==> src/rtl/prism_sp_acp_cmd_queue.sv <==
// Per-channel ACP command FIFOs feeding one ACP engine through a round-robin dispatcher.
// The dispatcher also tracks completions, alignment errors and per-channel flushes.
module prism_sp_acp_cmd_queue #(
  parameter int unsigned NCHAN             = 2,
  parameter int unsigned DEPTH             = 4,
  parameter int unsigned ACPRAM_ADDR_WIDTH = 20,
  parameter int unsigned AXI_ADDR_WIDTH    = 40,
  localparam int unsigned CW = (NCHAN > 1) ? $clog2(NCHAN) : 1,
  localparam int unsigned PW = $clog2(DEPTH) + 1
) (
  input  logic                                clk,
  input  logic                                resetn,
  input  logic                                cmd_valid,
  output logic                                cmd_ready,
  input  logic [CW-1:0]                       cmd_chan,
  input  logic                                cmd_write,
  input  logic                                cmd_len,
  input  logic [ACPRAM_ADDR_WIDTH-1:0]        cmd_acpram_addr,
  input  logic [AXI_ADDR_WIDTH-1:0]           cmd_axi_addr,
  output logic                                eng_start,
  output logic                                eng_write,
  output logic                                eng_len,
  output logic [ACPRAM_ADDR_WIDTH-1:0]        eng_acpram_addr,
  output logic [AXI_ADDR_WIDTH-1:0]           eng_axi_addr,
  input  logic                                eng_busy,
  input  logic [NCHAN-1:0]                    flush,
  output logic [NCHAN-1:0][PW-1:0]            chan_pending,
  output logic [NCHAN-1:0][15:0]              chan_done,
  output logic [NCHAN-1:0]                    chan_align_err,
  input  logic [NCHAN-1:0]                    err_clear
);

  localparam int unsigned AW = PW - 1;

  typedef struct packed {
    logic                         write;
    logic                         len;
    logic [ACPRAM_ADDR_WIDTH-1:0] acpram_addr;
    logic [AXI_ADDR_WIDTH-1:0]    axi_addr;
  } cmd_t;

  typedef enum logic [1:0] {IDLE, START, WAIT_BUSY, WAIT_DONE} state_t;

  cmd_t                      mem [NCHAN][DEPTH];
  logic [NCHAN-1:0][PW-1:0]  wr_ptr, rd_ptr, occ;
  logic [NCHAN-1:0]          full, nonempty, push, pop;
  state_t                    state;
  logic [CW-1:0]             last_grant;
  logic                      quiet;
  logic                      sel_ok, sel_full, sel_flush;
  logic                      aligned, accept, push_en, grant_vld;
  logic [CW-1:0]             grant_idx, rr_idx;
  cmd_t                      head, cmd_in;

  assign cmd_in = '{write: cmd_write, len: cmd_len,
                    acpram_addr: cmd_acpram_addr, axi_addr: cmd_axi_addr};

  // FIFO status; pointers carry one extra wrap bit
  always_comb begin
    occ      = '0;
    full     = '0;
    nonempty = '0;
    for (int i = 0; i < NCHAN; i++) begin
      occ[i]      = wr_ptr[i] - rd_ptr[i];
      full[i]     = (occ[i] == PW'(DEPTH));
      nonempty[i] = (occ[i] != '0);
    end
  end

  // Enqueue side: readiness is judged on start-of-cycle occupancy
  always_comb begin
    sel_ok    = 1'b0;
    sel_full  = 1'b0;
    sel_flush = 1'b0;
    for (int i = 0; i < NCHAN; i++) begin
      if (cmd_chan == CW'(i)) begin
        sel_ok    = 1'b1;
        sel_full  = full[i];
        sel_flush = flush[i];
      end
    end
    cmd_ready = sel_ok && !sel_full && !sel_flush;
    aligned   = cmd_len ? ((cmd_axi_addr[5:0] == 6'd0) && (cmd_acpram_addr[1:0] == 2'd0))
                        : (cmd_axi_addr[3:0] == 4'd0);
    accept    = cmd_valid && cmd_ready;
    push_en   = accept && aligned;
    push      = '0;
    for (int i = 0; i < NCHAN; i++) begin
      push[i] = push_en && (cmd_chan == CW'(i));
    end
  end

  // Round-robin grant starting after the last granted channel; flushing channels are skipped
  always_comb begin
    grant_vld = 1'b0;
    grant_idx = '0;
    rr_idx    = '0;
    for (int k = 0; k < NCHAN; k++) begin
      rr_idx = CW'((int'(last_grant) + 1 + k) % int'(NCHAN));
      if (!grant_vld && nonempty[rr_idx] && !flush[rr_idx]) begin
        grant_vld = 1'b1;
        grant_idx = rr_idx;
      end
    end
    pop = '0;
    for (int i = 0; i < NCHAN; i++) begin
      pop[i] = (state == IDLE) && grant_vld && (grant_idx == CW'(i));
    end
    head = mem[grant_idx][rd_ptr[grant_idx][AW-1:0]];
  end

  always_comb begin
    chan_pending = '0;
    for (int i = 0; i < NCHAN; i++) begin
      chan_pending[i] = occ[i] + PW'((state != IDLE) && (last_grant == CW'(i)));
    end
  end

  always_ff @(posedge clk) begin
    for (int i = 0; i < NCHAN; i++) begin
      if (push[i]) mem[i][wr_ptr[i][AW-1:0]] <= cmd_in;
    end
  end

  // Pointers and sticky alignment errors (set wins over clear)
  always_ff @(posedge clk or negedge resetn) begin
    if (!resetn) begin
      wr_ptr         <= '0;
      rd_ptr         <= '0;
      chan_align_err <= '0;
    end else begin
      for (int i = 0; i < NCHAN; i++) begin
        if (flush[i]) begin
          rd_ptr[i] <= wr_ptr[i];
        end else begin
          if (push[i]) wr_ptr[i] <= wr_ptr[i] + PW'(1);
          if (pop[i])  rd_ptr[i] <= rd_ptr[i] + PW'(1);
        end
        if (accept && !aligned && (cmd_chan == CW'(i))) chan_align_err[i] <= 1'b1;
        else if (err_clear[i])                          chan_align_err[i] <= 1'b0;
      end
    end
  end

  // Dispatcher; an engine that never raises busy completes after two quiet cycles
  always_ff @(posedge clk or negedge resetn) begin
    if (!resetn) begin
      state           <= IDLE;
      last_grant      <= CW'(NCHAN - 1);
      quiet           <= 1'b0;
      eng_start       <= 1'b0;
      eng_write       <= 1'b0;
      eng_len         <= 1'b0;
      eng_acpram_addr <= '0;
      eng_axi_addr    <= '0;
      chan_done       <= '0;
    end else begin
      eng_start <= 1'b0;
      case (state)
        IDLE: begin
          if (grant_vld) begin
            eng_write       <= head.write;
            eng_len         <= head.len;
            eng_acpram_addr <= head.acpram_addr;
            eng_axi_addr    <= head.axi_addr;
            last_grant      <= grant_idx;
            eng_start       <= 1'b1;
            state           <= START;
          end
        end
        START: begin
          quiet <= 1'b0;
          state <= WAIT_BUSY;
        end
        WAIT_BUSY: begin
          if (eng_busy) begin
            state <= WAIT_DONE;
          end else if (quiet) begin
            chan_done[last_grant] <= chan_done[last_grant] + 16'd1;
            state                 <= IDLE;
          end else begin
            quiet <= 1'b1;
          end
        end
        WAIT_DONE: begin
          if (!eng_busy) begin
            chan_done[last_grant] <= chan_done[last_grant] + 16'd1;
            state                 <= IDLE;
          end
        end
        default: state <= IDLE;
      endcase
    end
  end

endmodule
==> config.mk <==
export PLATFORM = ihp-sg13g2
export DESIGN_NAME = prism_sp_acp_cmd_queue
export DESIGN_NICKNAME = d
export VERILOG_FILES = /design/src/rtl/prism_sp_acp_cmd_queue.sv
export SDC_FILE = /design/constraint.sdc
export NUM_CORES = 1
export LEC_CHECK = 0
export ABC_AREA = 0
export BUFFER_PORTS_ARGS = -buffer_cell sg13g2_buf_4
export CAP_MARGIN = 20
export CORE_ASPECT_RATIO = 0.6
export CORE_UTILIZATION = 54
export DETAILED_ROUTE_END_ITERATION = 10
export PLACE_DENSITY_LB_ADDON = 0.15
export SYNTH_ARGS = -nofsm -noshare
export SYNTH_HDL_FRONTEND = slang
export SYNTH_SLANG_ARGS = --single-unit
export TNS_END_PERCENT = 100
==> constraint.sdc <==
create_clock -name clk -period 1.65 [get_ports clk]
set_input_delay 0.33 -clock clk [delete_from_list [all_inputs] [get_ports clk]]
set_output_delay 0.33 -clock clk [all_outputs]
set_load 0.005 [all_outputs]
==> results of run 1 <==
==> final timing paths <==
| kind | slack, ns | end | cells after the start |
|---|---|---|---|
| worst min register to register | 0.27 | mem[1][125] | 1 |
| worst max register to register | -0.02 | eng_acpram_addr[11] | 9 |
| min in group asynchronous | 0.24 | chan_done[20] | 1 |
| worst max-delay path | -0.02 | eng_acpram_addr[11] | 9 |
| worst min-delay path | 0.21 | chan_align_err[1] | 3 |
| max in group asynchronous | 0.83 | wr_ptr[5] | 3 |
==> layout make-up <==
class / count / area share [%]
multi-input cells: 961 / 28.7
tie cells: 496 / 5.68
clock buffers: 98 / 7.01
repair buffers: 486 / 11.4
clock inverters: 1 / 0.00859
inverters: 12 / 0.123
flip-flops and latches: 609 / 47.1
==> registers in the layout, indices dropped and copies added (netlist names) <==
signal           flops
mem                496
last_grant           1
eng_write            1
eng_len              1
rd_ptr               6
chan_done           32
eng_acpram_addr     20
quiet                1
wr_ptr               6
state                2
chan_align_err       2
eng_start            1
eng_axi_addr        40
==> cell usage in the layout (no fill, tap or decap), drive strengths merged, types with 4 or more instances in the layout <==
cell type,count
a21o,5
dfrbpq,609
nand2b,12
nand2,19
nor3,14
nor2,14
tiehi,496
xnor2,37
o21ai,7
nor4,6
and2,14
nand3b,5
mux2,591
mux4,124
inv,13
buf,584
xor2,12
nand3,24
a21oi,5
or4,4
nand4,14
nor2b,35
a22oi,6
==> per-stage QoR <==
step | instances | utilization (%) | hold slack (ns)
after floorplan | 2274 | - | 0.254
after global placement | 2505 | 61.9 | 0.265
after detailed placement | 2505 | 61.9 | 0.268
after CTS | 2629 | 67.1 | 0.156
after global routing | 2663 | 68.2 | 0.152
final | 2663 | 68.2 | 0.213
==> routing by layer <==
metal   up-vias  global-route usage (%)  part of all wire, %
Metal5        -                       0                0.023
Metal4        4                  0.0216                 0.80
Metal3      133                    17.6                   48
Metal2     7418                    22.2                   51
Metal1     8302                       -                    -
==> what timing repair did <==
action,4_1_cts,5_1_grt
endpoints found under the setup margin,26,471
pin swaps,12,27
resized for setup,41,81
gates cloned,0,0
endpoints found under the hold margin,0,0
setup buffers,25,36
==> where the power goes <==
| part | switching (mW) | internal [mW] |
|---|---|---|
| clock | 4.38 | 8.62 |
| combinational | 2.60 | 4.53 |
| sequential | 0.426 | 21.3 |
==> logic make-up (layout without fill, tap and decap cells) <==
logic type             count (synthesis)  count (layout)
multiplexers                         715             715
flip-flops                           609             609
buffers and inverters                208             597
AND/OR/NAND/NOR                      171             171
XOR/XNOR                              49              49
AO/OA/AOI/OAI                         26              26
other                                  1             496
==> worst reg2reg max path: stages (launching register included) <==
cell	delay [ns]
dfrbpq_2	0.20
xnor2_1	0.14
nand4_1	0.21
a221oi_1	0.24
buf_4	0.23
buf_8	0.11
buf_16	0.07
buf_16	0.07
mux2_1	0.16
mux2_1	0.12
==> flow_summary.json, run 1 <==
{
  "post_dp_cell_area_um2": 57600,
  "first_pass_iters": 6,
  "numCtsBuffers": 94,
  "finalClockSkew_ns": 0.00744,
  "metal2Wirelength_um": 46600,
  "cts_root_buf": "buf_16",
  "totalWireLength_um": 90800,
  "final_hold_viol_count": 0,
  "clk_path_buf_depth": 3,
  "num_antenna_cells": 0,
  "synth_xor_area_share_pct": 1.39,
  "finalCritPeriodShare_pct": 101,
  "yosysMostFrequentCell": "dfrbpq_1",
  "synth_simple_gate_area_share_pct": 3.25,
  "die_h_um": 273,
  "postSynthAreaPerCell_um2": 28.7,
  "synth_top_area_share_pct": 58.5,
  "crit_type": "reg -> reg",
  "dieArea_um2": 118000,
  "drv_fanout": 1,
  "ys_ff_latch": 609,
  "area_growth_pct": 24.2,
  "coreArea_um2": 92900,
  "vias": 15900,
  "wl_metal4_um": 724,
  "rsz0062_at_grt": "yes",
  "synth_flop_cell": "dfrbpq_1",
  "rows": 62,
  "gp_congestion": 0.462,
  "grt_overflow_total": 0,
  "endpoint_kind": "flop",
  "p_per_area_nw_per_um2": 661,
  "ys_warn_count": 1,
  "start_util_pct": 54.9,
  "netlist_top_cells_area": "dfrbpq_1 (58%), mux2_1 (21%), mux4_1 (9.3%)",
  "hp-start": "err_clear[1]",
  "ir_drop_mv": 17.7,
  "path_cells": "xnor2_1 > nand4_1 > a221oi_1 > buf_4 > buf_8 > buf_16 > buf_16 > mux2_1 > mux2_1",
  "cp.required_ns": 1.86,
  "syn_area_um2": 51000,
  "dpl.hpwl_um": 67400,
  "ctsHoldBuffers": 0,
  "drt-initial-drc-count": 545,
  "cp.arrival_ns": 1.88,
  "synth-compound-area-share_pct": 0.561,
  "wl_per_cell_um": 34.1,
  "ff_latch_area_um2": 29900,
  "startpoint": "rd_ptr[1]",
  "timing.rr.start": "rd_ptr[1]",
  "synth_comb_area_leader": "multiplexers",
  "yosysSeqAreaShare_pct": 58.5,
  "grt_max_degree": 17,
  "final.min_clock_period_ns": 1.67,
  "clkLatencyLatePin_ns": 0.33,
  "drive_above_1_share_pct": 18.1,
  "max_slew_margin_pct": 80.6,
  "antenna_found_initial": 0,
  "multi_input_area_um2": 18200,
  "cp.buffers_inverters": 4,
  "setup_viol": 15,
  "place_ws_ns": -0.272,
  "cp-start-kind": "flop",
  "cts_max_level": 4,
  "cap_violations": 0,
  "cts_tree": "built",
  "muxShareOfSynthArea_pct": 30.3,
  "grt_pass1_wl_um": 136000,
  "drc": 0,
  "io_pins": 175,
  "total_power_mw": 41.9,
  "tapCellCount": 0,
  "hold_class": "in -> reg",
  "post_synth_num_cell_types": 37,
  "route.metal3.wl_um": 43500,
  "crit_path_top_delay_cell": "a221oi_1",
  "yosysTopAreaCell": "dfrbpq_1",
  "grtUsageTotal_pct": 9.87,
  "fp.dieW_um": 432,
  "worst_slack_ns": -0.0180,
  "cts.clk_slew.worst_paths_ns": 0.03,
  "worstMarginPinSlew_ns": 0.487,
  "netlist_instances": 1779,
  "violations": "max-fanout violations, negative setup slack",
  "setup_tns_ns": -0.112,
  "viasPerCell": 5.95,
  "p_leak_nw": 2400,
  "slew_violations": 0,
  "numPortBuffers": 174,
  "crit_family": "buffers and inverters",
  "nets": 2731,
  "status": "finished with violations",
  "drt.antenna.violating_nets": 0,
  "yosys-top-cells-count": "dfrbpq_1 (609), mux2_1 (591), mux4_1 (124), buf_1 (95), buf_8 (61)",
  "stdcell_area_um2": 63400,
  "cts.sinks": 609,
  "cpPeakStageDelay_ns": 0.24,
  "grt_pass1_vias": 17700,
  "fillerInstances": 3796,
  "crit_fanout": 7,
  "max_freq_ghz": 0.600
}
No activity file was read; power rests on OpenSTA's default activity.
==> run 2, diff against run 1 <==
Settings changed: CORE_UTILIZATION 54 to 60, SKIP_CTS_REPAIR_TIMING set to 1.
Clock period 1.65 ns to 1.55 ns, I/O delays scaled along.
==> flow_summary.json, run 2 (same netlist as run 1, synthesis figures left out) <==
{
  "fp.dieW_um": 412,
  "pwr-share-clk_pct": 31.2,
  "layout_commonest_cell": "dfrbpq_1",
  "clkLatencyLatePin_ns": 0.32,
  "largest_reg_flops": 496,
  "final_hold_viol_count": 0,
  "hold_class": "in -> reg",
  "drt.antenna.violating_nets": 0,
  "cts.sinks": 609,
  "cp.required_ns": 1.75,
  "ff2ff_path_depth": 10,
  "grt_pass1_vias": 17800,
  "worstMarginPinSlew_ns": 0.342,
  "comb_power_share_pct": 16.5,
  "num_antenna_cells": 0,
  "swShare_pct": 17.6,
  "grt_max_degree": 17,
  "clk_path_buf_depth": 3,
  "cp-start-kind": "flop",
  "io_pins": 175,
  "setup_viol": 240,
  "start_util_pct": 60.9,
  "slew_violations": 0,
  "intPower_mw": 36.5,
  "nets": 2736,
  "drive_above_1_share_pct": 19.0,
  "endpoint_kind": "flop",
  "p_leak_nw": 1820,
  "rows": 59,
  "rsz0062_at_grt": "yes",
  "dieArea_um2": 107000,
  "p_per_area_nw_per_um2": 683,
  "area_growth_pct": 27.3,
  "crit_fanout": 8,
  "p_sw_mw": 7.80,
  "die_h_um": 261,
  "fin_util_pct": 77.5,
  "tapCellCount": 0,
  "coreArea_um2": 83800,
  "numPortBuffers": 174,
  "totalWireLength_um": 91500,
  "antenna_found_initial": 0,
  "cts_tree": "built",
  "first_pass_iters": 5,
  "cp.arrival_ns": 1.92,
  "worstHoldPathCells": 3,
  "ir_drop_mv": 23.2,
  "numCtsBuffers": 94,
  "mostFrequentLayoutCells": "dfrbpq_1 (595), mux2_1 (586), tiehi (496), buf_4 (189), buf_16 (167)",
  "violations": "max-fanout violations, negative setup slack",
  "pwr-share-seq_pct": 52.3,
  "cts_root_buf": "buf_16",
  "dpl.hpwl_um": 66600,
  "final.min_clock_period_ns": 1.72,
  "grt_overflow_total": 0,
  "grtUsageTotal_pct": 10.8,
  "cts.clk_slew.worst_paths_ns": 0.02,
  "crit_type": "reg -> reg",
  "drv_fanout": 1,
  "cts_max_level": 4,
  "max_slew_margin_pct": 86.4,
  "viasPerCell": 6.04,
  "wl_per_cell_um": 34.3,
  "fillerInstances": 2812,
  "total_power_mw": 44.3,
  "drt-initial-drc-count": 672,
  "gp_congestion": 0.497,
  "finalCritPeriodShare_pct": 111,
  "grt_pass1_wl_um": 137000,
  "regToRegSetupSlack_ns": -0.17,
  "status": "finished with violations",
  "max_freq_ghz": 0.583,
  "cap_violations": 0,
  "worst_slack_ns": -0.165,
  "drc": 0,
  "vias": 16100,
  "finalClockSkew_ns": 0.00545
}
-- run 2: changes by cell type in the layout (fill, tap and decap cells not counted), moves of 3 or more --
cell / previous run / this run
buf_1: 142 / 126
buf_16: 119 / 167
buf_2: 44 / 35
buf_8: 88 / 72
dfrbpq_1: 598 / 595
dfrbpq_2: 11 / 14
nor2b_1: 31 / 28
nor2b_2: 4 / 7
-- run 2: final cells by class --
cell class	instances	area, µm²	share of cell area (%)
inverter	12	81.6	0.126
multi-input combinational	961	18200	28.0
clock inverter	1	5.44	0.00838
sequential	609	29900	46.0
clock buffer	98	4450	6.84
tie	496	3600	5.54
timing repair buffer	491	8800	13.5
-- run 2: power groups by stage --
stage	Sequential (mW)	Clock (mW)	Combinational, mW
after global routing	23.3	14.5	7.73
after floorplan	23.1	0	4.94
after detailed placement	23.3	0	6.68
after CTS	23.2	13.9	6.71
after global placement	23.3	0	6.60
final	23.2	13.8	7.31
-- run 2: worst max-delay path: stages (launching register included) --
cell and delay (ns):
dfrbpq_2 0.20, xnor2_1 0.13, buf_1 0.10, nand4_1 0.19, a221oi_1 0.27, buf_8 0.18, buf_16 0.09, buf_16 0.07
buf_8 0.07, mux2_1 0.18, mux2_1 0.12
-- run 2: worst paths after layout --
kind	from	endpoint
max reg2reg	wr_ptr[1]	eng_axi_addr[11]
max	wr_ptr[1]	eng_axi_addr[11]
min in group asynchronous	resetn	eng_axi_addr[15]
min	err_clear[0]	chan_align_err[0]
min reg2reg	mem[1][62]	mem[1][62]
max in group asynchronous	resetn	chan_done[13]
-- run 2: per-stage QoR --
step                std cells  setup TNS (ns)  setup WS [ns]  cell area [µm²]  hold WS, ns
floorplan                2274               0         0.0285            54600        0.254
global placement         2500          -58.06         -0.222            58100        0.263
detailed placement       2501          -71.82         -0.468            58100        0.269
CTS                      2600          -16.01         -0.336            62500        0.141
global route             2668          -47.28         -0.253            65000        0.142
finish                   2668           -9.52         -0.165            65000        0.199
-- run 2: layer usage --
metal / up-vias / track usage (%) / wire [µm]
Metal3: 168 / 18.1 / 41500
Metal5: - / 0 / 33
Metal2: 7599 / 25.5 / 49100
Metal1: 8341 / - / -
Metal4: 2 / 0.0235 / 847
